--- config.mk ---
export PLATFORM = asap7
export DESIGN_NAME = key_debounce_sync
export DESIGN_NICKNAME = d
export VERILOG_FILES = /design/src/rtl/key_pkg.sv /design/src/rtl/key_debounce_ch.sv /design/src/rtl/key_debounce_sync.sv
export SDC_FILE = /design/constraint.sdc
export NUM_CORES = 1
export LEC_CHECK = 0
export BUFFER_PORTS_ARGS = -buffer_cell BUFx3_ASAP7_75t_R
export CAP_MARGIN = 5
export CORE_MARGIN = 2
export CORE_UTILIZATION = 39
export CORNER = BC
export CTS_BUF_LIST = BUFx2_ASAP7_75t_R
export DETAILED_ROUTE_END_ITERATION = 10
export PLACE_DENSITY = 0.59
export SLEW_MARGIN = 20
export SYNTH_ARGS = -nofsm -noshare
export SYNTH_HDL_FRONTEND = slang
export SYNTH_HIERARCHICAL = 1
export SYNTH_MINIMUM_KEEP_SIZE = 0
export SYNTH_SLANG_ARGS = --single-unit
--- constraint.sdc ---
# times in ps, capacitances in fF
create_clock -name clk_clk -period 450 [get_ports clk_clk]
set_input_delay 67.5 -clock clk_clk [delete_from_list [all_inputs] [get_ports clk_clk]]
set_output_delay 67.5 -clock clk_clk [all_outputs]
set_load 2 [all_outputs]
--- src/rtl/key_pkg.sv ---
// Shared types and sizing helpers for the push-button conditioning block.
package key_pkg;

   typedef enum logic [1:0] {KEY_UP, KEY_PEND_DN, KEY_DOWN, KEY_PEND_UP} key_state_t;

   // Width of a counter that must reach n-1; never narrower than one bit.
   function automatic int cnt_w(input int n);
      return (n < 2) ? 1 : $clog2(n);
   endfunction

endpackage

--- src/rtl/key_debounce_ch.sv ---
// One key channel: two-flop synchroniser, debounce FSM, registered level and pulses.
// Optional auto-repeat of the press pulse is built when KEY_AUTOREPEAT_EN is defined.
module key_debounce_ch
   import key_pkg::*;
#(
   parameter int DEBOUNCE_CYCLES = 500000,
   parameter int ACTIVE_LOW      = 1,
   parameter int REPEAT_DELAY    = 25000000,
   parameter int REPEAT_PERIOD   = 5000000
) (
   input  logic clk_clk,
   input  logic reset_reset,
   input  logic key_raw,
   output logic key_level,
   output logic key_press,
   output logic key_release
);

   localparam int              CNT_W    = cnt_w(DEBOUNCE_CYCLES);
   localparam logic [CNT_W-1:0] CNT_LAST = CNT_W'(DEBOUNCE_CYCLES - 1);
   localparam logic            REL_RAW  = (ACTIVE_LOW != 0);

   if (DEBOUNCE_CYCLES < 2 || REPEAT_DELAY < 1 || REPEAT_PERIOD < 1) begin : g_bad_cfg
      $error("key_debounce_ch: DEBOUNCE_CYCLES must be >= 2 and repeat timings >= 1");
   end

   logic       sync_p0;
   logic       sync_p1;
   logic       s;

   key_state_t       state, state_nx;
   logic [CNT_W-1:0] cnt, cnt_nx;
   logic             lvl_nx, prs_nx, rls_nx;

   // Synchroniser stage: holds the released raw level out of reset
   always_ff @(posedge clk_clk) begin
      if (reset_reset) begin
         sync_p0 <= REL_RAW;
         sync_p1 <= REL_RAW;
      end else begin
         sync_p0 <= key_raw;
         sync_p1 <= sync_p0;
      end
   end

   assign s = sync_p1 ^ REL_RAW;

`ifdef KEY_AUTOREPEAT_EN
   localparam int REP_MAX = (REPEAT_DELAY > REPEAT_PERIOD) ? REPEAT_DELAY : REPEAT_PERIOD;
   localparam int REP_W   = cnt_w(REP_MAX);
   localparam logic [REP_W-1:0] REP_DLY_LAST = REP_W'(REPEAT_DELAY - 1);
   localparam logic [REP_W-1:0] REP_PER_LAST = REP_W'(REPEAT_PERIOD - 1);

   logic [REP_W-1:0] rep_cnt, rep_cnt_nx;
   logic             rep_arm, rep_arm_nx;

   always_ff @(posedge clk_clk) begin
      if (reset_reset) begin
         rep_cnt <= '0;
         rep_arm <= 1'b0;
      end else begin
         rep_cnt <= rep_cnt_nx;
         rep_arm <= rep_arm_nx;
      end
   end
`endif

   // FSM stage: state, debounce count and registered outputs
   always_ff @(posedge clk_clk) begin
      if (reset_reset) begin
         state       <= KEY_UP;
         cnt         <= '0;
         key_level   <= 1'b0;
         key_press   <= 1'b0;
         key_release <= 1'b0;
      end else begin
         state       <= state_nx;
         cnt         <= cnt_nx;
         key_level   <= lvl_nx;
         key_press   <= prs_nx;
         key_release <= rls_nx;
      end
   end

   always_comb begin
      state_nx = state;
      cnt_nx   = cnt;
      lvl_nx   = key_level;
      prs_nx   = 1'b0;
      rls_nx   = 1'b0;
`ifdef KEY_AUTOREPEAT_EN
      rep_cnt_nx = '0;
      rep_arm_nx = 1'b0;
`endif
      case (state)
         KEY_UP: begin
            if (s) begin
               state_nx = KEY_PEND_DN;
               cnt_nx   = '0;
            end
         end
         KEY_PEND_DN: begin
            if (!s) begin
               state_nx = KEY_UP;
               cnt_nx   = '0;
            end else if (cnt == CNT_LAST) begin
               state_nx = KEY_DOWN;
               cnt_nx   = '0;
               lvl_nx   = 1'b1;
               prs_nx   = 1'b1;
            end else begin
               cnt_nx = cnt + 1'b1;
            end
         end
         KEY_DOWN: begin
            if (!s) begin
               state_nx = KEY_PEND_UP;
               cnt_nx   = '0;
            end
`ifdef KEY_AUTOREPEAT_EN
            // First repeat after the long delay, then at the shorter period
            else if ((!rep_arm && rep_cnt == REP_DLY_LAST) ||
                     ( rep_arm && rep_cnt == REP_PER_LAST)) begin
               prs_nx     = 1'b1;
               rep_cnt_nx = '0;
               rep_arm_nx = 1'b1;
            end else begin
               rep_cnt_nx = rep_cnt + 1'b1;
               rep_arm_nx = rep_arm;
            end
`endif
         end
         KEY_PEND_UP: begin
            if (s) begin
               state_nx = KEY_DOWN;
               cnt_nx   = '0;
            end else if (cnt == CNT_LAST) begin
               state_nx = KEY_UP;
               cnt_nx   = '0;
               lvl_nx   = 1'b0;
               rls_nx   = 1'b1;
            end else begin
               cnt_nx = cnt + 1'b1;
            end
         end
         default: begin
            state_nx = KEY_UP;
            cnt_nx   = '0;
         end
      endcase
   end

endmodule

--- src/rtl/key_debounce_sync.sv ---
// Push-button conditioner: NUM_KEYS independent synchronise/debounce channels.
// Define KEY_AUTOREPEAT_EN to add auto-repeat press pulses while a key is held.
module key_debounce_sync
   import key_pkg::*;
#(
   parameter int NUM_KEYS        = 4,
   parameter int DEBOUNCE_CYCLES = 500000,
   parameter int ACTIVE_LOW      = 1,
   parameter int REPEAT_DELAY    = 25000000,
   parameter int REPEAT_PERIOD   = 5000000
) (
   input  logic                clk_clk,
   input  logic                reset_reset,
   input  logic [NUM_KEYS-1:0] key_raw,
   output logic [NUM_KEYS-1:0] keys_export,
   output logic [NUM_KEYS-1:0] key_press_pulse,
   output logic [NUM_KEYS-1:0] key_release_pulse
);

   for (genvar i = 0; i < NUM_KEYS; i++) begin : g_ch
      key_debounce_ch #(
         .DEBOUNCE_CYCLES (DEBOUNCE_CYCLES),
         .ACTIVE_LOW      (ACTIVE_LOW),
         .REPEAT_DELAY    (REPEAT_DELAY),
         .REPEAT_PERIOD   (REPEAT_PERIOD)
      ) u_ch (
         .clk_clk     (clk_clk),
         .reset_reset (reset_reset),
         .key_raw     (key_raw[i]),
         .key_level   (keys_export[i]),
         .key_press   (key_press_pulse[i]),
         .key_release (key_release_pulse[i])
      );
   end

endmodule

==> impl_metrics.yaml, run 1 <==
outcome:
  outcome: "finished, final reports clean"
cts:
  cts_tree: "built"
  clock_latency_ps: 52
  post_cts_resized: 0
  clk_pin_slew_worst_paths_ps: 36
  numCtsBuffers: 9
  cts.path.max_buffers: 2
  cts_setup_buffers: 0
  cts_hold_buf: 0
  root_buffer: "BUFx2"
  h-tree-depth: 3
  cts_sinks: 104
floorplanning:
  die_w_um: 18.1
  ioPinCount: 18
  die_area_um2: 327
  die_h_um: 18.1
  rows: 51
  core-area_um2: 193
  start_util_pct: 40.2
cells_and_area:
  fin_cells: 724
  multi_input_area_um2: 41.3
  area_growth_pct: 4.39
  fillers: 937
  drive_above_1_share_pct: 24.4
  ff_latch_area_um2: 30.3
  final_cell_mix: "DFFHQNx1 (104), INVx1 (80), AND3x1 (51)"
  final_nets: 624
  diodes: 0
  layout_commonest_cell: "DFFHQNx1"
  stdcell_area_um2: 80.7
power:
  power_density_nw_per_um2: 6480
  finalPower_uw: 523
  p_leak_nw: 48.7
  vdd.ir_drop.worst_mv: 1.50
global_routing:
  grt_overflow: 0
  grt_usage_pct: 4.78
  grt_pass1_vias: 4656
  grt_pass1_wl_um: 2130
  grt_max_degree: 57
min_path:
  min_delay_path_depth: 2
  hold_end: "g_ch[0].u_ch/sync_p0"
  min_path_type: "input pin to flop"
  hp-start: "key_raw[0]"
detailed_routing:
  vias: 5107
  drtPass1Iterations: 4
  drcViolationCount: 0
  wl_um: 1270
  routedWlPerCell_um: 1.75
  drt-initial-drc-count: 148
  antenna_left: 0
  vias_per_cell: 7.05
sta:
  setup_viol: 0
  finalCritPeriodShare_pct: 53.1
  hold_viol: 0
  setup_tns_ps: 0
  slew_viol_final: 0
  skew_ps: 5.54
  rsz0062_at_grt: "false"
  relSlewSlack_pct: 61.9
  holdWs_ps: 25.6
  finalCriticalPeriod_ps: 239
  worstMarginPinSlew_ps: 122
  max_freq_ghz: 4.19
synthesis:
  ys_seq_area_share_pct: 39.2
  yosys.area.top_type_share_pct: 39.2
  yosys_register_bits: 104
  synth_area_leaders: "DFFHQNx1 (39%), OR4x1 (6.6%), AND3x1 (5.8%)"
  async_reset_ff_share_pct: 0
  syn_avg_cell_area_um2: 0.126
  syn_inst: 612
  synthFlopType: "DFFHQNx1"
  syn_nets: 618
  yosys_warnings: 36
  ys_types: 38
  yosys.area.top_type: "DFFHQNx1"
  syn-cell-area_um2: 77.3
setup_path:
  crit_path_max_fanout: 13
  regToRegStartpoint: "g_ch[2].u_ch/cnt[0]"
  end_kind: "flop"
  rr_worst_depth: 5
  crit_type: "flop to flop"
  reg2reg_to: "g_ch[2].u_ch/cnt[14]"
  start_kind: "flop"
  worstSetupStartpoint: "g_ch[2].u_ch/cnt[0]"
  arrival_ps: 290
  required_ps: 501
  rrSetupSlack_ps: 211
placed_design:
  dpl.hpwl_um: 901
  gp_congestion: 0.529
  portBuffers: 17
  placedCellCount: 709
  placed_area_um2: 79.7
job:
  maxCapViolCount: 0
-- Yosys cell counts, types with 3 or more instances --
library cell / instances
DFFHQNx1: 104
INVx1: 80
AND3x1: 51
OR4x1: 50
OR3x1: 47
NAND2x1: 45
NOR2x1: 28
AND2x2: 25
OA21x2: 21
OR2x2: 21
BUFx2: 14
OAI21x1: 14
OA211x2: 13
OR5x1: 11
XNOR2x2: 10
AO21x1: 9
OR4x2: 9
AOI21x1: 8
XOR2x2: 8
BUFx6f: 7
AND4x1: 6
AO221x1: 5
AND3x2: 3
AO211x2: 3
AO32x1: 3
AO33x2: 3
-- kinds of logic after synthesis --
kind of cell           count (synthesis)  synth area share [%]
XOR/XNOR                              18                  3.73
buffers and inverters                103                  7.35
flip-flops                           104                  39.2
AO/OA/AOI/OAI                         85                  13.3
AND/OR/NAND/NOR                      302                  36.4
-- metrics by stage --
step	worst slack (ps)	utilization, %
finish	211	41.9
global route	205	41.9
CTS	211	41.9
detailed placement	184	41.4
global placement	190	41.4
floorplan	233	-
-- where the power goes --
| group | leakage, nW | switching (mW) | internal [mW] |
|---|---|---|---|
| sequential | 16.9 | 0.00231 | 0.348 |
| combinational | 31.2 | 0.0145 | 0.00713 |
| clock | 0.641 | 0.115 | 0.0369 |
-- state kept, by name (all words and copies together) (netlist names) --
name and flops:
g_ch.u_ch/cnt 76, g_ch.u_ch/key_release 4, g_ch.u_ch/sync_p0 4, g_ch.u_ch/key_level 4, g_ch.u_ch/key_press 4, g_ch.u_ch/sync_p1 4
g_ch.u_ch/state 8
-- worst max path at each step --
stage                                    end
finish                  g_ch[2].u_ch/cnt[14]
global route            g_ch[2].u_ch/cnt[14]
CTS                     g_ch[2].u_ch/cnt[14]
detailed placement      g_ch[3].u_ch/cnt[18]
global placement        g_ch[1].u_ch/cnt[18]
floorplan           g_ch[0].u_ch/key_release
-- critical path: stages (launching register included) --
cell	delay, ps
DFFHQNx1	58
OR4x1	49
OR3x1	34
OR3x1	29
OA21x2	31
OA211x2	35
-- per-layer routing --
metal	track usage (%)	routed length, um	vias to the layer above
M1	-	-	2153
M2	11.7	571	2730
M3	8.93	594	195
M4	1.27	77	29
M5	1.37	23	0
M6	0	0	0
M7	0	0	-
-- layout make-up --
class | count | area share, %
inverter | 81 | 4.41
sequential | 104 | 37.6
tap | 102 | 3.68
clock inverter | 4 | 0.325
timing repair buffer | 17 | 1.84
clock buffer | 11 | 0.993
multi-input combinational | 405 | 51.2
Power figures use the tool's default switching activity.
==> run 2, diff against run 1 <==
- PLACE_DENSITY: 0.59 -> 0.61
- clock period: 450 -> 210 ps (I/O delays scaled with it)
==> run 2 against run 1 <==
The run now ends with negative setup slack unresolved; clock power up 120%; setup slack worse by 210 ps; fmax rose by 13%; total power is 120% higher; highest routed layer unchanged.
==> impl_metrics.yaml, run 2 (synthesis results as in run 1) <==
outcome:
  outcome: "finished with violations"
  violations: "negative setup slack"
floorplanning:
  die_w_um: 18.1
  die_area_um2: 327
  ioPinCount: 18
  start_util_pct: 40.2
  core-area_um2: 193
  rows: 51
  die_h_um: 18.1
detailed_routing:
  wirelength_m2_um: 577
  wl_um: 1390
  wl_m4_um: 82
  vias: 5528
  vias_per_cell: 6.82
  routedWlPerCell_um: 1.71
  antenna_left: 0
  drtPass1Iterations: 3
  drcViolationCount: 0
  drt-initial-drc-count: 108
  dr_wl_m3_um: 710
placed_design:
  gp_congestion: 0.536
  placed_area_um2: 86.1
  dpl.hpwl_um: 1020
  portBuffers: 17
  placedCellCount: 780
setup_path:
  cp_slowest_cell: "DFFHQNx1"
  end_kind: "flop"
  start_kind: "flop"
  slowest_delay_ps: 48
  crit_path_cell_trace: "OR5x1, OR5x1, OR4x1, OR4x1, INVx2"
  arrival_ps: 255
  crit_path_max_fanout: 6
  crit_type: "flop to flop"
  required_ps: 254
sta:
  max_freq_ghz: 4.73
  relSlewSlack_pct: 80.7
  setup_tns_ps: -1.37
  worstMarginPinSlew_ps: 61.8
  setup_viol: 1
  finalCriticalPeriod_ps: 211
  hold_viol: 0
  slew_viol_final: 0
  skew_ps: 5.70
  setup_slack_ps: -1.37
  finalCritPeriodShare_pct: 101
  rsz0062_at_grt: "true"
cells_and_area:
  layout_commonest_cell: "DFFHQNx1"
  drive_above_1_share_pct: 34.5
  area_growth_pct: 14.2
  largest_reg_flops: 76
  stdcell_area_um2: 88.3
  reg_top3: "g_ch.u_ch/cnt x76, g_ch.u_ch/state x8"
  final_cell_mix: "DFFHQNx1 (98), BUFx3 (91), INVx1 (80)"
  final_nets: 709
  fillers: 979
  diodes: 0
  regMostFlops: "g_ch.u_ch/cnt"
  fin_cells: 810
power:
  finalPower_mw: 1.14
  vdd.ir_drop.worst_mv: 4.31
  power_density_nw_per_um2: 12900
  p_leak_nw: 60.1
global_routing:
  grt_pass1_wl_um: 2330
  grt_pass1_vias: 5347
  grt_max_degree: 17
  grt_overflow: 0
  grt_usage_pct: 5.22
cts:
  cts_sinks: 104
  cts.path.max_buffers: 2
  cts_tree: "built"
  clk_pin_slew_worst_paths_ps: 33
  numCtsBuffers: 9
  post_cts_resized: 0
  h-tree-depth: 3
  root_buffer: "BUFx2"
  clock_latency_ps: 53
job:
  maxCapViolCount: 0
min_path:
  min_path_type: "input pin to flop"
-- run 2: cell types whose count changed in the layout (fill, tap and decap cells not counted) --
cell,previous run,this run
BUFx3,17,91
BUFx2,11,20
DFFHQNx1,104,98
DFFHQNx2,0,6
BUFx6f,0,2
INVx2,3,5
INVx3,2,1
-- run 2: final cells by class --
cell class                 instances  area (um2)  area share, %
inverter                          81        3.56           4.03
timing repair buffer             102        8.91           10.1
clock buffer                      11       0.802          0.908
tap                              102        2.97           3.37
clock inverter                     5       0.306          0.347
multi-input combinational        405        41.3           46.8
sequential                       104        30.4           34.5
-- run 2: power breakdown --
part	switching (mW)	total, mW	internal [mW]	leakage (nW)
clock network	0.248	0.328	0.0796	0.658
logic	0.0364	0.0629	0.0264	42.3
registers	0.00370	0.749	0.745	17.2
total	0.288	1.14	0.851	60.1
-- run 2: worst max-delay path: cells and delay by family (launching register included) --
kind	cells	cell delay, ps
buffers and inverters	1	6
and+or+nand+nor	4	149
DFF	1	48
-- run 2: per-stage QoR --
| step | hold WS, ps | utilization [%] | setup slack, ps |
|---|---|---|---|
| floorplan | 30.4 | - | -3.92 |
| global placement | 30.6 | 44.7 | -6.78 |
| detailed placement | 30.6 | 44.7 | -9.67 |
| CTS | 1.88 | 45.8 | -2.29 |
| global route | 0.145 | 45.8 | -6.49 |
| finish | 5.46 | 45.8 | -1.37 |
-- run 2: metal layers --
layer  global-route usage [%]  vias up  share of wire [%]
M7                          0        -                  0
M6                          0        0                  0
M1                          -     2324                  -
M5                      0.989        0                1.4
M3                       11.2      174                 51
M2                       11.3     3011                 42
M4                       1.72       19                5.9
-- run 2: final timing paths --
kind | from | to | slack (ps) | cells after the start
max | g_ch[0].u_ch/cnt[2] | g_ch[0].u_ch/key_release | -1 | 5
min | reset_reset | g_ch[2].u_ch/sync_p0 | 5 | 2
max reg2reg | g_ch[0].u_ch/cnt[2] | g_ch[0].u_ch/key_release | -1 | 5
min reg2reg | g_ch[2].u_ch/sync_p0 | g_ch[2].u_ch/sync_p1 | 29 | 1
-- run 2: what timing repair did --
action	4_1_cts	5_1_grt
endpoints found under the hold margin	7	1
setup endpoints to repair	6	10
pin swaps	7	2
hold buffers	8	1
setup buffers	4	1
==> run 3, diff against run 2 <==
- PLACE_DENSITY: 0.61 -> 0.6
- SYNTH_HIERARCHICAL: 1 -> default
- SYNTH_MINIMUM_KEEP_SIZE: 0 -> default
==> run 3 against run 2 <==
The flow still finishes with violations (negative setup slack); synthesized cell count is 12% higher; wire length up 16%; critical path depth is 1 higher; fmax decreased by 0.11%; clock skew is 0.31 ps lower; clock power increased by 6.1%; synthesized area rose by 8.0%; worst hold slack improved by 5.4 ps; total power increased by 12%; sequential share of layout area fell by 2.3 points; sequential cell count unchanged; largest cell class unchanged.
==> impl_metrics.yaml, run 3 <==
outcome:
  outcome: "finished with violations"
  violations: "negative setup slack"
cts:
  cts.path.max_buffers: 2
  cts_sinks: 104
  cts_tree: "built"
  clock_latency_ps: 54
  h-tree-depth: 3
  numCtsBuffers: 9
  root_buffer: "BUFx2"
  clk_pin_slew_worst_paths_ps: 37
cells_and_area:
  fillers: 1042
  drive_above_1_share_pct: 33.2
  regMostFlops: "g_ch.u_ch.cnt"
  post-route-util_pct: 45.4
  ff_latch_area_um2: 30.3
  final_cell_mix: "DFFHQNx1 (103), BUFx3 (101), INVx1 (90)"
  final_nets: 770
  diodes: 0
  area_growth_pct: 13.2
  multi_input_area_um2: 45.6
  fin_cells: 875
  layout_commonest_cell: "DFFHQNx1"
  stdcell_area_um2: 94.5
  reg_top3: "g_ch.u_ch.cnt x76, g_ch.u_ch.state x8"
  largest_reg_flops: 76
sta:
  skew_ps: 5.39
  finalCriticalPeriod_ps: 212
  rsz0062_at_grt: "true"
  slew_viol_final: 0
  setup_viol: 1
  hold_viol: 0
  setup_tns_ps: -1.61
  setup_slack_ps: -1.61
  finalCritPeriodShare_pct: 101
  max_freq_ghz: 4.73
  worstMarginPinSlew_ps: 66.5
  relSlewSlack_pct: 79.2
global_routing:
  grt_overflow: 0
  grt_pass1_wl_um: 2630
  grt_pass1_vias: 5843
  grt_max_degree: 41
  grt_usage_pct: 5.56
setup_path:
  worstSetupStartpoint: "g_ch[1].u_ch.cnt[0]"
  required_ps: 253
  end_kind: "flop"
  start_kind: "flop"
  arrival_ps: 255
  crit_type: "flop to flop"
  rr_worst_depth: 6
  crit_path_max_fanout: 6
  rrSetupSlack_ps: -2
  reg2reg_to: "g_ch[1].u_ch.cnt[18]"
  regToRegStartpoint: "g_ch[1].u_ch.cnt[0]"
detailed_routing:
  vias_per_cell: 7.10
  dr_wl_m3_um: 802
  antenna_left: 0
  wl_m4_um: 99
  vias: 6215
  routedWlPerCell_um: 1.83
  drt-initial-drc-count: 151
  wirelength_m2_um: 684
  wl_um: 1610
  drtPass1Iterations: 4
  drcViolationCount: 0
synthesis:
  yosys_register_bits: 104
  synthFlopType: "DFFHQNx1"
  syn_inst: 688
  async_reset_ff_share_pct: 0
  synth_area_leaders: "DFFHQNx1 (36%), AND3x1 (5.6%), INVx1 (4.7%)"
  syn_nets: 694
  synthAdderAreaFrac_pct: 0
  synth_compound_area_share_pct: 14.9
  yosys.area.top_type_share_pct: 36.3
  syn-cell-area_um2: 83.5
  yosys_warnings: 1
  ys_types: 33
  synth_comb_area_leader: "simple AND/OR/NAND/NOR gates"
  synth_xor_area_share_pct: 4.42
  syn_avg_cell_area_um2: 0.121
  yosys.area.top_type: "DFFHQNx1"
  ys_seq_area_share_pct: 36.3
  yosysMostFrequentCell: "DFFHQNx1"
  synthTopCellsByCount: "DFFHQNx1 (104), INVx1 (90), AND3x1 (53)"
  synthSimpleGateAreaFrac_pct: 34.9
floorplanning:
  die_w_um: 18.6
  start_util_pct: 40.2
  core-area_um2: 208
  die_area_um2: 347
  ioPinCount: 18
  rows: 53
  die_h_um: 18.6
placed_design:
  dpl.hpwl_um: 1180
  portBuffers: 17
  placedCellCount: 846
  placed_area_um2: 92.0
  gp_congestion: 0.543
min_path:
  hold_end: "g_ch[3].u_ch.sync_p0"
  min_delay_path_depth: 4
  min_path_type: "input pin to flop"
  hp-start: "key_raw[3]"
power:
  p_leak_nw: 66.4
  power.internal_uw: 911
  finalPower_mw: 1.28
  power_density_nw_per_um2: 13600
  vdd.ir_drop.worst_mv: 4.72
  clkPwrFrac_pct: 27.1
  p_switching_uw: 369
  pwr-share-comb_pct: 12.9
  netSwitchingFraction_pct: 28.8
  share_seq_of_total_power_pct: 59.9
job:
  maxCapViolCount: 0
## run 3: per-layer routing
layer / up-vias / part of all wire, % / GRT usage, %
M1: 2553 / - / -
M7: - / 0 / 0
M2: 3389 / 43 / 12.9
M4: 22 / 6.2 / 1.59
M5: 2 / 1.2 / 0.962
M6: 0 / 0 / 0
M3: 249 / 50 / 11.4
## run 3: worst max path at each step
stage	slack, ps	end	cells after the start
detailed placement	-4	g_ch[3].u_ch.cnt[15]	5
CTS	-0.8	g_ch[1].u_ch.cnt[18]	6
global placement	-4	g_ch[3].u_ch.cnt[15]	5
global route	-7	g_ch[1].u_ch.cnt[18]	6
floorplan	-16	g_ch[0].u_ch.cnt[18]	7
finish	-2	g_ch[1].u_ch.cnt[18]	6
## run 3: repair_timing
action | 4_1_cts | 5_1_grt
endpoints found under the hold margin | 4 | 1
pin swaps | 5 | 18
gates resized for setup | 2 | 7
setup endpoints to repair | 7 | 17
setup buffers | 0 | 5
hold buffers | 7 | 1
## run 3: per-stage QoR
step / hold slack (ps) / worst slack [ps]
floorplan: 30.4 / -15.5
finish: 10.9 / -1.61
detailed placement: 30.7 / -4.46
global placement: 30.7 / -3.51
CTS: 0.930 / -0.801
global route: 6.15 / -7.14
## run 3: cells by family after synthesis
group           Yosys count
xor+xnor                 23
compound gates          114
simple gates            307
flops                   104
buf+inv                 140
## run 3: power by group through the flow
stage | Sequential, mW | Clock, mW | Combinational (mW)
final | 0.768 | 0.348 | 0.165
after global routing | 0.769 | 0.376 | 0.174
after CTS | 0.768 | 0.357 | 0.163
after detailed placement | 0.796 | 0 | 0.159
after global placement | 0.796 | 0 | 0.158
after floorplan | 0.794 | 0 | 0.134
## run 3: final cells by class
cell class	instances	share of cell area [%]
multi-input combinational	444	48.3
tap	106	3.27
timing repair buffer	115	10.9
clock buffer	11	0.849
sequential	104	32.1
clock inverter	5	0.432
inverter	90	4.17
## run 3: worst max-delay path, stage by stage (launching register included)
cell and delay, ps:
DFFHQNx1 50, OR5x1 38, BUFx6f 18, OR4x2 35
OR3x1 22, XNOR2x2 20, AO32x1 17
